File: src/rtl/alarm_ring_ctrl_pkg.sv
// rtl/alarm_ring_ctrl_pkg.sv - shared state encoding, BCD limits and LED patterns for the alarm path
package alarm_ring_ctrl_pkg;

  typedef enum logic [1:0] {
    ST_IDLE    = 2'd0,
    ST_ARMED   = 2'd1,
    ST_RINGING = 2'd2,
    ST_SNOOZE  = 2'd3
  } ctrl_state_e;

  localparam logic [3:0] DIGIT_MAX     = 4'd9;
  localparam logic [3:0] H_TEN_MAX     = 4'd2;
  localparam logic [3:0] H_ONE_MAX_20S = 4'd3;
  localparam logic [3:0] M_TEN_MAX     = 4'd5;

  localparam logic [7:0] LED_ON  = 8'hFF;
  localparam logic [7:0] LED_OFF = 8'h00;

  typedef struct packed {
    logic [3:0] h_ten;
    logic [3:0] h_one;
    logic [3:0] m_ten;
    logic [3:0] m_one;
  } bcd_time_t;

  // 00:00..23:59 with every digit a legal BCD digit
  function automatic logic bcd_time_valid(bcd_time_t t);
    return (t.h_ten <= H_TEN_MAX) && (t.h_one <= DIGIT_MAX) &&
           (t.m_ten <= M_TEN_MAX) && (t.m_one <= DIGIT_MAX) &&
           !((t.h_ten == H_TEN_MAX) && (t.h_one > H_ONE_MAX_20S));
  endfunction

endpackage

File: src/rtl/alarm_ring_ctrl_bcd_time_add.sv
// rtl/alarm_ring_ctrl_bcd_time_add.sv - combinational HH:MM BCD plus a fixed minute count, 24 h wrap
module alarm_ring_ctrl_bcd_time_add
  import alarm_ring_ctrl_pkg::*;
#(
  parameter int ADD_MIN = 5
) (
  input  logic [15:0] time_i,
  output logic [15:0] time_o
);

  bcd_time_t  in_t;
  bcd_time_t  out_t;
  logic [6:0] min_bin;
  logic [6:0] min_sum;
  logic [6:0] min_wrap;
  logic [4:0] hr_bin;
  logic [4:0] hr_sum;
  logic [4:0] hr_wrap;
  logic       carry;

  // ADD_MIN is at most 59, so at most one hour of carry is possible
  always_comb begin
    in_t     = bcd_time_t'(time_i);
    min_bin  = 7'(in_t.m_ten) * 7'd10 + 7'(in_t.m_one);
    min_sum  = min_bin + 7'(ADD_MIN);
    carry    = (min_sum >= 7'd60);
    min_wrap = carry ? (min_sum - 7'd60) : min_sum;
    hr_bin   = 5'(in_t.h_ten) * 5'd10 + 5'(in_t.h_one);
    hr_sum   = hr_bin + 5'(carry);
    hr_wrap  = (hr_sum >= 5'd24) ? (hr_sum - 5'd24) : hr_sum;
    out_t.h_ten = 4'(hr_wrap / 5'd10);
    out_t.h_one = 4'(hr_wrap % 5'd10);
    out_t.m_ten = 4'(min_wrap / 7'd10);
    out_t.m_one = 4'(min_wrap % 7'd10);
  end

  assign time_o = out_t;

endmodule

File: src/rtl/alarm_ring_ctrl.sv
// rtl/alarm_ring_ctrl.sv - alarm arm/compare/ring FSM with snooze, dismiss and ring timeout
module alarm_ring_ctrl
  import alarm_ring_ctrl_pkg::*;
#(
  parameter int BLINK_HALF     = 500,
  parameter int RING_TIMEOUT_S = 60,
  parameter int SNOOZE_MIN     = 5,
  parameter int MAX_SNOOZE     = 3
) (
  input  logic       clk_i,
  input  logic       rst_n_i,
  input  logic [3:0] cur_h_ten_i,
  input  logic [3:0] cur_h_one_i,
  input  logic [3:0] cur_m_ten_i,
  input  logic [3:0] cur_m_one_i,
  input  logic       minute_tick_i,
  input  logic       sec_tick_i,
  input  logic [3:0] alarm_h_ten_i,
  input  logic [3:0] alarm_h_one_i,
  input  logic [3:0] alarm_m_ten_i,
  input  logic [3:0] alarm_m_one_i,
  input  logic       alarm_set_done_i,
  input  logic       alarm_enable_i,
  input  logic       key_snooze_i,
  input  logic       key_dismiss_i,
  output logic       ring_o,
  output logic [7:0] leds_o,
  output logic [1:0] ctrl_state_o,
  output logic [3:0] eff_h_ten_o,
  output logic [3:0] eff_h_one_o,
  output logic [3:0] eff_m_ten_o,
  output logic [3:0] eff_m_one_o,
  output logic [2:0] snooze_cnt_o,
  output logic       set_err_o
);

  localparam int BLINK_W = (BLINK_HALF > 1) ? $clog2(BLINK_HALF) : 1;
  localparam int TO_W    = (RING_TIMEOUT_S > 1) ? $clog2(RING_TIMEOUT_S) : 1;

  ctrl_state_e        state_q;
  bcd_time_t          target_q;
  bcd_time_t          eff_q;
  logic               target_valid_q;
  logic [2:0]         snooze_cnt_q;
  logic [BLINK_W-1:0] blink_q;
  logic [TO_W-1:0]    timeout_q;
  logic               ring_q;
  logic [7:0]         leds_q;
  logic               set_err_q;
  logic               set_done_q;
  logic               snooze_key_q;
  logic               dismiss_key_q;

  bcd_time_t   entry;
  bcd_time_t   cur;
  logic [15:0] eff_snoozed;
  logic        set_edge;
  logic        snooze_edge;
  logic        dismiss_edge;
  logic        entry_ok;
  logic        minute_match;
  logic        snooze_go;
  logic        timeout_hit;
  logic        blink_wrap;

  assign entry        = {alarm_h_ten_i, alarm_h_one_i, alarm_m_ten_i, alarm_m_one_i};
  assign cur          = {cur_h_ten_i, cur_h_one_i, cur_m_ten_i, cur_m_one_i};
  assign set_edge     = alarm_set_done_i & ~set_done_q;
  assign snooze_edge  = key_snooze_i & ~snooze_key_q;
  assign dismiss_edge = key_dismiss_i & ~dismiss_key_q;
  assign entry_ok     = bcd_time_valid(entry);
  assign minute_match = minute_tick_i && (cur == eff_q);
  assign snooze_go    = snooze_edge && (snooze_cnt_q < 3'(MAX_SNOOZE));
  assign timeout_hit  = sec_tick_i && (timeout_q == TO_W'(RING_TIMEOUT_S - 1));
  assign blink_wrap   = (blink_q == BLINK_W'(BLINK_HALF - 1));

  alarm_ring_ctrl_bcd_time_add #(
    .ADD_MIN (SNOOZE_MIN)
  ) u_snooze_add (
    .time_i (eff_q),
    .time_o (eff_snoozed)
  );

  always_ff @(posedge clk_i or negedge rst_n_i) begin
    if (!rst_n_i) begin
      set_done_q    <= 1'b0;
      snooze_key_q  <= 1'b0;
      dismiss_key_q <= 1'b0;
    end else begin
      set_done_q    <= alarm_set_done_i;
      snooze_key_q  <= key_snooze_i;
      dismiss_key_q <= key_dismiss_i;
    end
  end

  // A rejected entry only raises set_err; it does not pre-empt the rest of the cycle.
  always_ff @(posedge clk_i or negedge rst_n_i) begin
    if (!rst_n_i) begin
      state_q        <= ST_IDLE;
      target_q       <= '0;
      eff_q          <= '0;
      target_valid_q <= 1'b0;
      snooze_cnt_q   <= 3'd0;
      blink_q        <= '0;
      timeout_q      <= '0;
      ring_q         <= 1'b0;
      leds_q         <= LED_OFF;
      set_err_q      <= 1'b0;
    end else begin
      set_err_q <= set_edge && !entry_ok;
      if (set_edge && entry_ok) begin
        target_q       <= entry;
        eff_q          <= entry;
        target_valid_q <= 1'b1;
        snooze_cnt_q   <= 3'd0;
      end
      if (!alarm_enable_i) begin
        state_q <= ST_IDLE;
        ring_q  <= 1'b0;
        leds_q  <= LED_OFF;
      end else if (set_edge && entry_ok) begin
        state_q <= ST_ARMED;
        ring_q  <= 1'b0;
        leds_q  <= LED_OFF;
      end else begin
        unique case (state_q)
          ST_IDLE: begin
            if (target_valid_q) state_q <= ST_ARMED;
          end
          ST_ARMED, ST_SNOOZE: begin
            if ((state_q == ST_SNOOZE) && dismiss_edge) begin
              state_q      <= ST_ARMED;
              eff_q        <= target_q;
              snooze_cnt_q <= 3'd0;
            end else if (minute_match) begin
              state_q   <= ST_RINGING;
              ring_q    <= 1'b1;
              leds_q    <= LED_ON;
              blink_q   <= '0;
              timeout_q <= '0;
            end
          end
          ST_RINGING: begin
            // Timeout behaves as dismiss but ranks below an accepted snooze
            if (dismiss_edge || (timeout_hit && !snooze_go)) begin
              state_q      <= ST_ARMED;
              eff_q        <= target_q;
              snooze_cnt_q <= 3'd0;
              ring_q       <= 1'b0;
              leds_q       <= LED_OFF;
            end else if (snooze_go) begin
              state_q      <= ST_SNOOZE;
              eff_q        <= bcd_time_t'(eff_snoozed);
              snooze_cnt_q <= snooze_cnt_q + 3'd1;
              ring_q       <= 1'b0;
              leds_q       <= LED_OFF;
            end else begin
              if (blink_wrap) begin
                blink_q <= '0;
                leds_q  <= ~leds_q;
              end else begin
                blink_q <= blink_q + 1'b1;
              end
              if (sec_tick_i) timeout_q <= timeout_q + 1'b1;
            end
          end
        endcase
      end
    end
  end

  assign ring_o       = ring_q;
  assign leds_o       = leds_q;
  assign ctrl_state_o = state_q;
  assign eff_h_ten_o  = eff_q.h_ten;
  assign eff_h_one_o  = eff_q.h_one;
  assign eff_m_ten_o  = eff_q.m_ten;
  assign eff_m_one_o  = eff_q.m_one;
  assign snooze_cnt_o = snooze_cnt_q;
  assign set_err_o    = set_err_q;

endmodule

File: config.mk
export PLATFORM = ihp-sg13g2
export DESIGN_NAME = alarm_ring_ctrl
export DESIGN_NICKNAME = d
export VERILOG_FILES = /design/src/rtl/alarm_ring_ctrl_pkg.sv /design/src/rtl/alarm_ring_ctrl_bcd_time_add.sv /design/src/rtl/alarm_ring_ctrl.sv
export SDC_FILE = /design/constraint.sdc
export NUM_CORES = 1
export LEC_CHECK = 0
export ABC_AREA = 1
export BUFFER_PORTS_ARGS = -buffer_cell sg13g2_buf_2
export CORE_ASPECT_RATIO = 0.9
export CORE_MARGIN = 25
export CORE_UTILIZATION = 55
export CTS_CLUSTER_SIZE = 4
export DETAILED_ROUTE_END_ITERATION = 10
export PLACE_DENSITY = 0.88
export SETUP_SLACK_MARGIN = 0.3
export SYNTH_ARGS = -nofsm -noshare
export SYNTH_HDL_FRONTEND = slang
export SYNTH_SLANG_ARGS = --single-unit
File: constraint.sdc
create_clock -name clk_i -period 4.18 [get_ports clk_i]
set_clock_uncertainty 0.2 [all_clocks]
set_input_delay 0.209 -clock clk_i [delete_from_list [all_inputs] [get_ports clk_i]]
set_output_delay 0.209 -clock clk_i [all_outputs]
set_load 0.02 [all_outputs]
### Word level (Yosys, flattened, before mapping)

Cells that the tools add are included.

| cells by class | value |
|---|---|
| multiplexer cells | 51 |
| reductions and logical operators | 24 |
| add/sub/neg operators | 9 |
| bitwise operators | 8 |
| multipliers | 2 |
| order comparisons | 8 |
| equal/unequal tests | 19 |
| divide/modulo/power cells | 4 |

Operators by type and width:

| kind | number |
|---|---|
| $mux 16 | 6 |
| $mux 8 | 7 |
| $mux 9 | 5 |
| $pmux 16 s2 | 1 |
| $mux 6 | 5 |
| $mux 3 | 6 |
| $pmux 9 s2 | 1 |
| $eq 16x16->1 | 1 |
| $pmux 8 s2 | 1 |
| $mux 2 | 7 |
| $logic_and 1x1->1 | 12 |
| $ne 4x4->1 const B | 3 |
| $pmux 6 s2 | 1 |
| $ne 2x2->1 const B | 5 |
| $ne 5x5->1 const B | 2 |
| $add 9x1->9 const B | 1 |
| $eq 9x9->1 const B | 1 |
| $le 4x4->1 const B | 2 |
| $not 8->8 | 1 |
| $reduce_and 4->1 | 2 |
| $reduce_and 8->1 | 1 |
| $add 7x3->7 const B | 1 |
| $add 7x4->7 | 1 |
| $div 7x4->7 const B | 1 |
| other kinds (38) | 51 |

| storage, ports and cells | value |
|---|---|
| word-level logic and storage cells | 144 |
| register bits | 66 |
| output and inout port bits | 31 |
| bits of input ports | 40 |

### Logic depth before layout (Yosys ltp)

Gate-level depths: netlist of run 1.

| depth | value |
|---|---|
| word-level depth | 13 |
| mapped depth | 35 |
| depth with buffers taken out | 35 |

### By module

Synthesis of run 1 repeated with hierarchy kept, for this count alone.

| second synthesis, totals | value |
|---|---|
| cells, all modules | 645 |
| area total of the unflattened synthesis | 8434.2 um^2 |

Modules (own cells, without submodules):

| module | area each (um^2) | cells an instance | times used |
|---|---|---|---|
| alarm_ring_ctrl | 7066.1 | 501 | 1 |
| alarm_ring_ctrl_bcd_time_add | 1368.1 | 144 | 1 |

### Worst setup path after synthesis of run 1

No wires, ideal clock.

| path | value |
|---|---|
| path type | flip-flop to flip-flop |
| start point | reg eff_q (netlist bit eff_m_ten_o[0]) |
| end point | reg eff_q (netlist bit eff_m_one_o[2]) |
| setup time | 0.120 ns |
| stages on the path, launching flop included | 32 |
| slack | 1.696 ns |
| data arrival time | 2.164 ns |
| cell sequence | dfrbpq_1 > inv_4 > nand2_2 > nand3_1 > nand2_1 > xor2_1 > nor2b_2 > nor2b_2 > xor2_1 > nand2_2 > nand2_2 > nand3_1 > nand2_1 > nand2_2 > nand2_2 > nand2_2 > nand3_1 > nand3_1 > nand2_2 > nand2_1 > nand2_1 > nand2_2 > nand2_2 > nand2_2 > nand2_2 > nand2_2 > nand2_2 > nand2_2 > nand2_2 > nand2_2 > nand2_2 > nand2_2 |

| between the ends | value |
|---|---|
| longest elaborated chain between the ends | 11 |

RTL lines:

| what | line | text |
|---|---|---|
| from (decl) | alarm_ring_ctrl.sv:42 | `bcd_time_t eff_q;` |
| from (signal assigned) | alarm_ring_ctrl.sv:113 | `eff_q <= entry;` |
| from (signal assigned) | alarm_ring_ctrl.sv:133 | `eff_q <= target_q;` |
| from (signal assigned) | alarm_ring_ctrl.sv:147 | `eff_q <= target_q;` |
| $mul 4x3->6 (*) | alarm_ring_ctrl_bcd_time_add.sv:24 | `min_bin = 7'(in_t.m_ten) * 7'd10 + 7'(in_t.m_one);` |
| $add 7x4->7 (*) | alarm_ring_ctrl_bcd_time_add.sv:24 |  |
| $add 7x3->7 (*) | alarm_ring_ctrl_bcd_time_add.sv:25 | `min_sum = min_bin + 7'(ADD_MIN);` |
| $sub 7x6->7 / $ge 7x6->1 (equally long branches) | alarm_ring_ctrl_bcd_time_add.sv:27, alarm_ring_ctrl_bcd_time_add.sv:26 |  |
| $mux 7 (*) | alarm_ring_ctrl_bcd_time_add.sv:27 | `min_wrap = carry ? (min_sum - 7'd60) : min_sum;` |
| $mod 7x4->7 (*) | alarm_ring_ctrl_bcd_time_add.sv:34 | `out_t.m_one = 4'(min_wrap % 7'd10);` |
| $mux 16 (*) | alarm_ring_ctrl.sv:151 | `end else if (snooze_go) begin` |
| $mux 16 (*) | alarm_ring_ctrl.sv:145 | `if (dismiss_edge \|\| (timeout_hit && !snooze_go)) begin` |
| $pmux 16 s2 (*) | alarm_ring_ctrl.sv:126 | `unique case (state_q)` |
| $mux 16 (*) | alarm_ring_ctrl.sv:121 | `end else if (set_edge && entry_ok) begin` |
| $mux 16 (*) | alarm_ring_ctrl.sv:117 | `if (!alarm_enable_i) begin` |

Every way passes the cells marked *; elsewhere a longest branch is shown, timed or not.
A chain may end at the register's enable or synchronous reset.

### Worst setup path after layout of run 1

| path | value |
|---|---|
| start point | reg eff_q (netlist bit eff_m_ten_o[2]) |
| end point | reg eff_q (netlist bit eff_h_one_o[1]) |

| between the ends | value |
|---|---|
| longest elaborated chain between the ends | 13 |

RTL lines:

| what | line | text |
|---|---|---|
| $mul 4x3->6 (*) | alarm_ring_ctrl_bcd_time_add.sv:24 |  |
| $add 7x4->7 (*) | alarm_ring_ctrl_bcd_time_add.sv:24 |  |
| $add 7x3->7 (*) | alarm_ring_ctrl_bcd_time_add.sv:25 |  |
| $ge 7x6->1 (*) | alarm_ring_ctrl_bcd_time_add.sv:26 | `carry = (min_sum >= 7'd60);` |
| $add 5x1->5 (*) | alarm_ring_ctrl_bcd_time_add.sv:29 | `hr_sum = hr_bin + 5'(carry);` |
| $sub 5x5->5 / $ge 5x5->1 (equally long branches) | alarm_ring_ctrl_bcd_time_add.sv:30 | `hr_wrap = (hr_sum >= 5'd24) ? (hr_sum - 5'd24) : hr_sum;` |
| $mux 5 (*) | alarm_ring_ctrl_bcd_time_add.sv:30 |  |
| $mod 5x4->5 (*) | alarm_ring_ctrl_bcd_time_add.sv:32 | `out_t.h_one = 4'(hr_wrap % 5'd10);` |
| $mux 16 (*) | alarm_ring_ctrl.sv:151 |  |
| $mux 16 (*) | alarm_ring_ctrl.sv:145 |  |
| $pmux 16 s2 (*) | alarm_ring_ctrl.sv:126 |  |
| $mux 16 (*) | alarm_ring_ctrl.sv:121 |  |
| $mux 16 (*) | alarm_ring_ctrl.sv:117 |  |

Marked as above.

==> metrics.yaml, run 1 <==
postSynthCellCount: 575
busiest_layer: "Metal2"
portBuffers: 70
relSlewSlack_pct: 78.9
fin_nets: 734
core-area_sq_mm: 0.0137
ys_seq_area_share_pct: 41.4
dp_hpwl_mm: 14.1
die_area_sq_mm: 0.0286
timing.fmax_ghz: 0.349
grtUsagemetal3_pct: 11.7
cts_root_buffer: "buf_4"
tightest_slew_ns: 0.529
area.sequential_sq_mm: 0.00323
cp-start-kind: "flip-flop"
grt.metal4_usage_pct: 0.379
rsz0062_at_grt: "false"
start_util_pct: 57.1
die_y_microns: 163
chipWidth_microns: 176
fin_crit_ns: 2.87
cts_hold_buf: 19
synth_common_cells: "inv_1 (78), nand2_1 (78), dfrbpq_1 (66), o21ai_1 (65), nor2_1 (44)"
cp-end-kind: "flip-flop"
grt_pass1_vias: 4323
clockBufferDepth: 2
overflow: 0
grt_max_degree: 17
synth_comb_area_leader: "simple AND/OR/NAND/NOR gates"
final_util_pct: 67.7
syn_avg_cell_area_sq_um: 13.6
r2r_cells: 22
whs_path_depth: 4
post_dp_cell_area_sq_mm: 0.00849
multi_input_area_sq_mm: 0.00395
hold_slack_ns: 0.0355
cp.arrival_ns: 2.88
cts_buffers: 17
num_rows: 29
ant_nets: 0
final_area_sq_mm: 0.00927
hold_violations: 0
slew_violations: 0
min_path_type: "primary input to flip-flop"
fin_crit_sh_pct: 68.6
post_cts_resized: 0
p_leak_nw: 337
drv_cap: 0
synth.ff_latch_count: 66
cp_max_fo: 6
num_tap_cells: 0
violations: "max-fanout violations"
finalWirelength_mm: 18.2
syn-num-nets: 615
syn_to_final_growth_pct: 18.6
grt_use_metal2_pct: 23.8
io_pins: 71
synth_warnings: 1
drc_errors: 0
ys_types: 33
first_iter_violations: 339
final_layout_size_suffix_gt1_share_pct: 20.0
yosysTopAreaCellShare_pct: 41.4
cts.sinks: 66
synth_xor_area_share_pct: 4.46
synth.area.top_cells: "dfrbpq_1 (41%), o21ai_1 (7.5%), nand2_1 (7.2%)"
cts_post_setup_buffers_inserted: 0
antennaDiodeCount: 0
synth_mux_area_share_pct: 1.86
fin_setup_tns_ns: 0
p_per_area_mw_per_mm2: 341
cts.clk_slew.worst_paths_ns: 0.03
antenna_found_initial: 0
setup_violations: 0
nFillCells: 671
synth_compound_area_share_pct: 17.7
viasPerCell: 6.28
ys.flop_type: "dfrbpq_1"
synthSimpleGateAreaFrac_pct: 26.6
place_congestion: 0.489
vias: 4431
post_drt_wl_per_cell_microns: 25.7
tritoncts: "built"
path_class: "flip-flop to flip-flop"
grt_usage_pct: 8.60
fanout_violations: 1
clk_latency_ns: 0.33
drt_first_pass_iters: 4
cp.required_ns: 4.19
syn_area_sq_mm: 0.00781
synth_top_area_cell: "dfrbpq_1"
grt_pass1_wl_mm: 28.4
total_power_w: 0.00316
h-tree-depth: 4
vdd_ir_drop_max_mv: 12.1
outcome: "finished, violations left"
[power by group]
group	internal [W]	total [W]	switching (W)
clock network	0.000298	0.000485	0.000186
registers	0.00108	0.00120	0.000120
logic	0.000566	0.00148	0.000910
total	0.00195	0.00316	0.00122
[metrics by stage]
step / setup slack, ns / instances
final: 1.31 / 706
after global routing: 1.11 / 706
after CTS: 1.37 / 706
after detailed placement: 1.39 / 656
after global placement: 1.56 / 656
after floorplan: 1.70 / 575
[area by class of cell]
| class | count | area share (%) |
|---|---|---|
| Sequential cell | 66 | 34.9 |
| Timing Repair Buffer | 115 | 12.2 |
| Clock inverter | 14 | 0.822 |
| Clock buffer | 17 | 4.23 |
| Inverter | 85 | 5.21 |
| Multi-Input combinational cell | 409 | 42.6 |
[cells by family (layout without fill, tap and decap cells)]
kind of cell | count (synthesis) | after routing
simple gates | 239 | 239
compound gates | 138 | 138
buf+inv | 100 | 231
flops | 66 | 66
xor+xnor | 24 | 24
mux | 8 | 8
[state kept, by name, indices dropped and copies added, names as in the netlist]
register and count:
target_valid_q 1, timeout_q 6, snooze_key_q 1, ctrl_state_o 2, snooze_cnt_o 3, set_err_o 1
eff_m_ten_o 4, dismiss_key_q 1, eff_h_ten_o 4, blink_q 9, eff_h_one_o 4, set_done_q 1
eff_m_one_o 4, ring_o 1, target_q 16, leds_o 8
[placed cells by master (no fill, tap or decap)]
master	instances
a21o_1	14
a21oi_1	38
a21oi_2	5
a221oi_1	6
a22oi_1	10
and2_1	1
and4_1	1
buf_1	26
buf_2	70
buf_4	1
buf_8	16
dfrbpq_1	66
dlygate4sd3_1	19
inv_1	92
inv_2	5
inv_4	2
mux2_1	8
nand2_1	78
nand2_2	36
nand2b_1	12
nand2b_2	1
nand3_1	24
nand3b_1	5
nand4_1	6
nor2_1	44
nor2_2	1
nor2b_1	11
nor2b_2	2
nor3_1	12
nor3_2	1
nor4_1	3
o21ai_1	65
or2_2	1
xnor2_1	12
xor2_1	12
[final timing paths]
path	start	to	slack (ns)
setup / recovery	eff_m_ten_o[2]	eff_h_one_o[1]	1.31
hold / removal	alarm_m_ten_i[3]	set_err_o	0.04
setup reg to reg	eff_m_ten_o[2]	eff_h_one_o[1]	1.31
hold reg to reg	target_q[15]	target_q[15]	0.09
max in group asynchronous	rst_n_i	target_q[13]	2.83
min in group asynchronous	rst_n_i	ring_o	0.27
[routing by layer]
metal	up-vias	part of all wire (%)	wire length, microns
Metal1	2196	-	-
Metal2	1983	54	9800
Metal3	242	38	6910
Metal4	10	7.7	1400
Metal5	-	0.30	55
[worst max-delay path, cell delays in order (launching register included)]
cell and delay (ns):
dfrbpq_1 0.28, inv_4 0.07, nand2_2 0.04, nand3_1 0.12, nand2_1 0.07, xor2_1 0.14, nor2b_2 0.14, nor2b_2 0.04
xor2_1 0.11, nand2_2 0.09, a21oi_1 0.21, a21oi_2 0.12, a21oi_1 0.15, o21ai_1 0.10, o21ai_1 0.08, xnor2_1 0.13
nor2b_1 0.18, nand2b_2 0.09, nand2_1 0.05, nand2_1 0.08, a21o_1 0.13, a21oi_2 0.06, a21o_1 0.08
(Power assumes the default switching activity.)
==> run 2: changes to the inputs <==
--- a/config.mk
+++ b/config.mk
@@ -9,10 +9,10 @@
 export BUFFER_PORTS_ARGS = -buffer_cell sg13g2_buf_2
 export CORE_ASPECT_RATIO = 0.9
 export CORE_MARGIN = 25
-export CORE_UTILIZATION = 55
+export CORE_UTILIZATION = 53
 export CTS_CLUSTER_SIZE = 4
 export DETAILED_ROUTE_END_ITERATION = 10
-export PLACE_DENSITY = 0.88
+export PLACE_DENSITY = 0.89
 export SETUP_SLACK_MARGIN = 0.3
 export SYNTH_ARGS = -nofsm -noshare
 export SYNTH_HDL_FRONTEND = slang
==> constraint.sdc (replaced) <==
create_clock -name clk_i -period 2.3 [get_ports clk_i]
set_clock_uncertainty 0.2 [all_clocks]
set_input_delay 0.115 -clock clk_i [delete_from_list [all_inputs] [get_ports clk_i]]
set_output_delay 0.115 -clock clk_i [all_outputs]
set_load 0.02 [all_outputs]
==> metrics.yaml, run 2 (synthesized netlist as in run 1, its figures left out) <==
vias: 5941  # was 4431
slowest_stage: "dfrbpq_2"  # was dfrbpq_1
fin_crit_ns: 2.81  # was 2.87 ns
timing.fmax_ghz: 0.355  # was 0.349 GHz
min-delay-start: "alarm_set_done_i"  # was alarm_m_ten_i[3]
place_congestion: 0.499  # was 0.489
num_rows: 30  # was 29
post_drt_wl_per_cell_microns: 31.8  # was 25.7 microns
post-place-ws_ns: -0.338  # was 1.39 ns
drt_first_pass_iters: 5  # was 4
mostFrequentLayoutCells: "buf_1 (131), buf_2 (86), inv_1 (85)"  # was inv_1 (92), nand2_1 (78), buf_2 (70)
tritoncts: "built"  # unchanged
hold_violations: 0  # unchanged
io_pins: 71  # unchanged
relSlewSlack_pct: 79.3  # was 78.9%
tightest_slew_ns: 0.520  # was 0.529 ns
antennaDiodeCount: 0  # unchanged
layout_commonest_cell: "buf_1"  # was inv_1
cp-end-kind: "flip-flop"  # unchanged
cp.required_ns: 2.28  # was 4.19 ns
die_y_microns: 165  # was 163 microns
setup_slack_ns: -0.514  # was 1.31 ns
drv_cap: 0  # unchanged
first_iter_violations: 721  # was 339
cts.sinks: 66  # unchanged
hold_end: "set_done_q"  # was set_err_o
critPathTopFamily: "compound AO/OA/AOI/OAI gates"  # unchanged
setup_violations: 13  # was 0
multi_input_area_sq_mm: 0.00417  # was 0.00395 sq mm
whs_path_depth: 2  # was 4
overflow: 0  # unchanged
nFillCells: 528  # was 671
slew_violations: 0  # unchanged
die_area_sq_mm: 0.0294  # was 0.0286 sq mm
cts_root_buffer: "buf_4"  # unchanged
core-area_sq_mm: 0.0144  # was 0.0137 sq mm
final_layout_size_suffix_gt1_share_pct: 27.5  # was 20.0%
viasPerCell: 7.07  # was 6.28
num_tap_cells: 0  # unchanged
start_util_pct: 54.2  # was 57.1%
syn_to_final_growth_pct: 37.7  # was 18.6%
p_per_area_mw_per_mm2: 672  # was 341 mW/mm^2
antenna_found_initial: 0  # unchanged
vdd_ir_drop_max_mv: 13.3  # was 12.1 mV
cp.arrival_ns: 2.80  # was 2.88 ns
h-tree-depth: 4  # unchanged
clockBufferDepth: 2  # unchanged
grt_pass1_vias: 5046  # was 4323
drc_errors: 0  # unchanged
chipWidth_microns: 178  # was 176 microns
r2r_cells: 22  # unchanged
cts_buffers: 17  # unchanged
largest_register_ffs: 16  # unchanged
hold_slack_ns: 0.0486  # was 0.0355 ns
grt_pass1_wl_mm: 34.9  # was 28.4 mm
worstReg2RegStart: "eff_m_ten_o[0]"  # was eff_m_ten_o[2]
fin_setup_tns_ns: -4.36  # was 0 ns
grt_usage_pct: 10.6  # was 8.60%
outcome: "finished, violations left"  # unchanged
fanout_violations: 1  # unchanged
dp_hpwl_mm: 15.2  # was 14.1 mm
timing.rr.end: "eff_h_ten_o[0]"  # was eff_h_one_o[1]
max_stage_delay_ns: 0.21  # was 0.28 ns
clk_latency_ns: 0.34  # was 0.33 ns
critPathBufInv: 6  # was 1
final_util_pct: 74.6  # was 67.7%
path_class: "flip-flop to flip-flop"  # unchanged
cts.clk_slew.worst_paths_ns: 0.04  # was 0.03 ns
timing.critical_path.mode_cell: "a21oi_2"  # was nand2_1
fin_crit_sh_pct: 122  # was 68.6%
crit_chain: "inv_4 > buf_1 > nand2_2 > a21oi_1 > buf_1 > xor2_1 > inv_1 > nor3_2 > nand2_2 > buf_1 > a21oi_2 > a21oi_2 > a21oi_2 > o21ai_1 > o21ai_1 > xnor2_1 > nor2b_2 > nand2b_2 > buf_2 > a21oi_2 > a221oi_1 > o21ai_1"  # was inv_4 > nand2_2 > nand3_1 > nand2_1 > xor2_1 > nor2b_2 > nor2b_2 > xor2_1 > nand2_2 > a21oi_1 > a21oi_2 > a21oi_1 > o21ai_1 > o21ai_1 > xnor2_1 > nor2b_1 > nand2b_2 > nand2_1 > nand2_1 > a21o_1 > a21oi_2 > a21o_1
largest_register: "target_q"  # unchanged
min_path_type: "primary input to flip-flop"  # unchanged
fin_nets: 867  # was 734
portBuffers: 70  # unchanged
violations: "max-fanout violations, negative setup slack"  # was max-fanout violations
finalWirelength_mm: 26.7  # was 18.2 mm
cp-start-kind: "flip-flop"  # unchanged
cp_max_fo: 5  # was 6
area.sequential_sq_mm: 0.00324  # was 0.00323 sq mm
p_leak_nw: 337  # about the same
rsz0062_at_grt: "true"  # was false
ant_nets: 0  # unchanged
worst-r2r-setup-slack_ns: -0.51  # was 1.31 ns
grt_max_degree: 17  # unchanged
[run 2: power by group]
group          total, W  switching (W)  internal [W]
sequential      0.00219       0.000213       0.00197
clock          0.000936       0.000389      0.000548
combinational   0.00410        0.00238       0.00172
total           0.00723        0.00298       0.00424
[run 2: cell type report]
type | count | area share [%]
timing repair buffer | 248 | 21.8
clock inverter | 14 | 0.708
clock buffer | 18 | 3.71
sequential | 66 | 30.2
multi-input combinational | 409 | 38.8
inverter | 85 | 4.84
[run 2: metal layers]
layer   share of wire (%)  wire, microns  global-route usage, %  vias up
Metal5               0.93            247                 0.0725        -
Metal1                  -              -                      -     2460
Metal3                 36           9710                   13.8      779
Metal4                 19           5020                   2.03       51
Metal2                 44          11700                   28.7     2651
[run 2: what timing repair did]
item,4_1_cts,5_1_grt
hold buffers,20,0
pin swaps,16,29
endpoints found under the setup margin,34,43
endpoints found under the hold margin,41,0
gates resized for setup,51,45
setup buffers,29,28
[run 2: stage by stage]
step / area, sq um / std cells / power [W]
2_1_floorplan: 7840 / 575 / 0.00419
3_5_place_dp: 9050 / 731 / 0.00526
4_1_cts: 10300 / 812 / 0.00659
5_1_grt: 10800 / 840 / 0.00754
6_report: 10800 / 840 / 0.00723
3_3_place_gp: 9050 / 731 / 0.00508
[run 2: worst max-delay path by stage]
| stage | from | to | slack [ns] | cells after the start |
|---|---|---|---|---|
| 2_1_floorplan | eff_m_ten_o[0] | eff_m_one_o[2] | -0.12 | 31 |
| 3_3_place_gp | eff_m_ten_o[0] | eff_m_one_o[3] | -0.13 | 25 |
| 3_5_place_dp | eff_m_ten_o[0] | eff_m_one_o[2] | -0.34 | 31 |
| 4_1_cts | eff_m_ten_o[2] | eff_m_one_o[2] | -0.30 | 32 |
| 5_1_grt | eff_m_ten_o[0] | eff_h_ten_o[0] | -0.70 | 24 |
| 6_report | eff_m_ten_o[0] | eff_h_ten_o[0] | -0.51 | 22 |
==> run 3: changes to the inputs <==
--- a/config.mk
+++ b/config.mk
@@ -12,7 +12,7 @@
 export CORE_UTILIZATION = 53
 export CTS_CLUSTER_SIZE = 4
 export DETAILED_ROUTE_END_ITERATION = 10
-export PLACE_DENSITY = 0.89
+export PLACE_DENSITY = 0.8
 export SETUP_SLACK_MARGIN = 0.3
 export SYNTH_ARGS = -nofsm -noshare
 export SYNTH_HDL_FRONTEND = slang
==> metrics.yaml, run 3 (synthesized netlist as in run 1, its figures left out) <==
max_stage_delay_ns: 0.22  # was 0.21 ns
drc_errors: 0  # unchanged
cp-end-kind: "flip-flop"  # unchanged
cp.required_ns: 2.30  # was 2.28 ns
layout.cells.non_filler: 840  # unchanged
clockBufferDepth: 2  # unchanged
die_area_sq_mm: 0.0294  # unchanged
overflow: 0  # unchanged
finalWirelength_mm: 20.9  # was 26.7 mm
post_dp_cell_area_sq_mm: 0.00907  # was 0.00905 sq mm
core-area_sq_mm: 0.0144  # unchanged
grt_use_metal2_pct: 25.2  # was 28.7%
largest_register: "target_q"  # unchanged
violations: "max-fanout violations, negative setup slack"  # unchanged
cts_buffers: 17  # unchanged
fin_crit_ns: 2.76  # was 2.81 ns
busiest_layer: "Metal2"  # unchanged
setup_slack_ns: -0.457  # was -0.514 ns
dp_hpwl_mm: 14.8  # was 15.2 mm
final_layout_size_suffix_gt1_share_pct: 25.0  # was 27.5%
num_rows: 30  # unchanged
outcome: "finished, violations left"  # unchanged
cts.clk_slew.worst_paths_ns: 0.04  # about the same
layout_commonest_cell: "buf_1"  # unchanged
grt_pass1_vias: 4861  # was 5046
portBuffers: 70  # unchanged
nFillCells: 649  # was 528
dp.cells: 733  # was 731
cts_root_buffer: "buf_4"  # unchanged
area.sequential_sq_mm: 0.00324  # unchanged
grt_pass1_wl_mm: 31.3  # was 34.9 mm
drv_cap: 0  # unchanged
tightest_slew_ns: 0.468  # was 0.520 ns
chipWidth_microns: 178  # unchanged
timing.fmax_ghz: 0.363  # was 0.355 GHz
rsz0062_at_grt: "true"  # unchanged
ant_nets: 0  # unchanged
hold_violations: 0  # unchanged
setup_violations: 10  # was 13
worst-r2r-setup-slack_ns: -0.46  # was -0.51 ns
vdd_ir_drop_max_mv: 23.1  # was 13.3 mV
relSlewSlack_pct: 81.4  # was 79.3%
die_y_microns: 165  # unchanged
h-tree-depth: 4  # unchanged
first_iter_violations: 346  # was 721
min-delay-start: "alarm_h_ten_i[2]"  # was alarm_set_done_i
final_area_sq_mm: 0.0105  # was 0.0108 sq mm
post_drt_wl_per_cell_microns: 24.9  # was 31.8 microns
worstReg2RegStart: "eff_m_ten_o[0]"  # unchanged
syn_to_final_growth_pct: 34.6  # was 37.7%
num_tap_cells: 0  # unchanged
fin_crit_sh_pct: 120  # was 122%
viasPerCell: 6.08  # was 7.07
io_pins: 71  # unchanged
critPathLaunch: "eff_m_ten_o[0]"  # unchanged
p_leak_nw: 323  # was 337 nW
largest_register_ffs: 16  # unchanged
place_congestion: 0.502  # was 0.499
cts.sinks: 66  # unchanged
antenna_found_initial: 0  # unchanged
tritoncts: "built"  # unchanged
cp_max_fo: 5  # unchanged
grtUsagemetal3_pct: 13.3  # was 13.8%
fin_nets: 867  # unchanged
multi_input_area_sq_mm: 0.00410  # was 0.00417 sq mm
timing.critical_path.mode_cell: "nand2_2"  # was a21oi_2
slowest_stage: "dfrbpq_2"  # unchanged
cp-start-kind: "flip-flop"  # unchanged
drt_first_pass_iters: 5  # unchanged
grt_max_degree: 17  # unchanged
start_util_pct: 54.2  # unchanged
vias: 5110  # was 5941
p_per_area_mw_per_mm2: 647  # was 672 mW/mm^2
grt.metal4_usage_pct: 0.615  # was 2.03%
cp.arrival_ns: 2.75  # was 2.80 ns
min_path_type: "primary input to flip-flop"  # unchanged
antennaDiodeCount: 0  # unchanged
grt_usage_pct: 9.39  # was 10.6%
slew_violations: 0  # unchanged
fanout_violations: 1  # unchanged
mostFrequentLayoutCells: "buf_1 (135), buf_2 (90), inv_1 (86)"  # was buf_1 (131), buf_2 (86), inv_1 (85)
clk_latency_ns: 0.33  # was 0.34 ns
path_class: "flip-flop to flip-flop"  # unchanged
-- run 3: changes by cell type in the layout (fill, tap and decap cells not counted), sizes merged --
cell,change
buf,-1
dlygate4sd3,+1
-- run 3: layout make-up --
class                   instances  share of cell area (%)
repair buffers                248                    20.9
inverters                      85                    4.72
clock buffers                  18                    3.79
multi-input cells             409                    39.0
flip-flops and latches         66                    30.8
clock inverters                14                   0.724
-- run 3: per-stage QoR --
| step | hold WS (ns) | worst slack, ns | TNS [ns] | utilization [%] | power, W |
|---|---|---|---|---|---|
| after floorplan | -0.0528 | -0.116 | -0.561 | - | 0.00419 |
| after global placement | 0.0119 | -0.163 | -1.02 | 62.9 | 0.00511 |
| after detailed placement | 0.0166 | -0.350 | -2.78 | 62.9 | 0.00525 |
| after CTS | 0.0162 | -0.302 | -2.49 | 71.6 | 0.00654 |
| after global routing | 0.0394 | -0.705 | -6.52 | 72.9 | 0.00721 |
| final | 0.0427 | -0.457 | -3.50 | 72.9 | 0.00681 |
-- run 3: what timing repair did --
action                                  4_1_cts  5_1_grt
pin swaps                                    24       15
hold buffers                                 21        0
hold endpoints to repair                     43        0
setup buffers                                37       17
endpoints found under the setup margin       31       40
gates resized for setup                      44       21
-- run 3: worst max-delay path, delay by kind of cell (launching register included) --
| family | cells | cell delay, ns |
|---|---|---|
| buffers and inverters | 9 | 0.63 |
| AND/OR/NAND/NOR | 21 | 1.34 |
| AO/OA/AOI/OAI | 2 | 0.13 |
| XOR/XNOR | 1 | 0.10 |
| flip-flops | 1 | 0.22 |
-- run 3: power by group --
| part | total, W | internal [W] | switching, W |
|---|---|---|---|
| Sequential | 0.00217 | 0.00197 | 0.000193 |
| Combinational | 0.00374 | 0.00163 | 0.00212 |
| Clock | 0.000897 | 0.000547 | 0.000350 |
| Total | 0.00681 | 0.00415 | 0.00266 |
-- run 3: routing by layer --
layer	up-vias	wire length (microns)
Metal5	-	22
Metal4	3	1790
Metal1	2458	-
Metal3	306	8250
Metal2	2343	10900
-- run 3: path summary, 6_finish.rpt --
path,end,cells after the start
min in group asynchronous,set_err_o,2
worst min-delay path,target_q[12],6
worst max-delay path,eff_m_one_o[1],33
worst min register to register,target_q[7],2
max in group asynchronous,leds_o[6],5
worst max register to register,eff_m_one_o[1],33
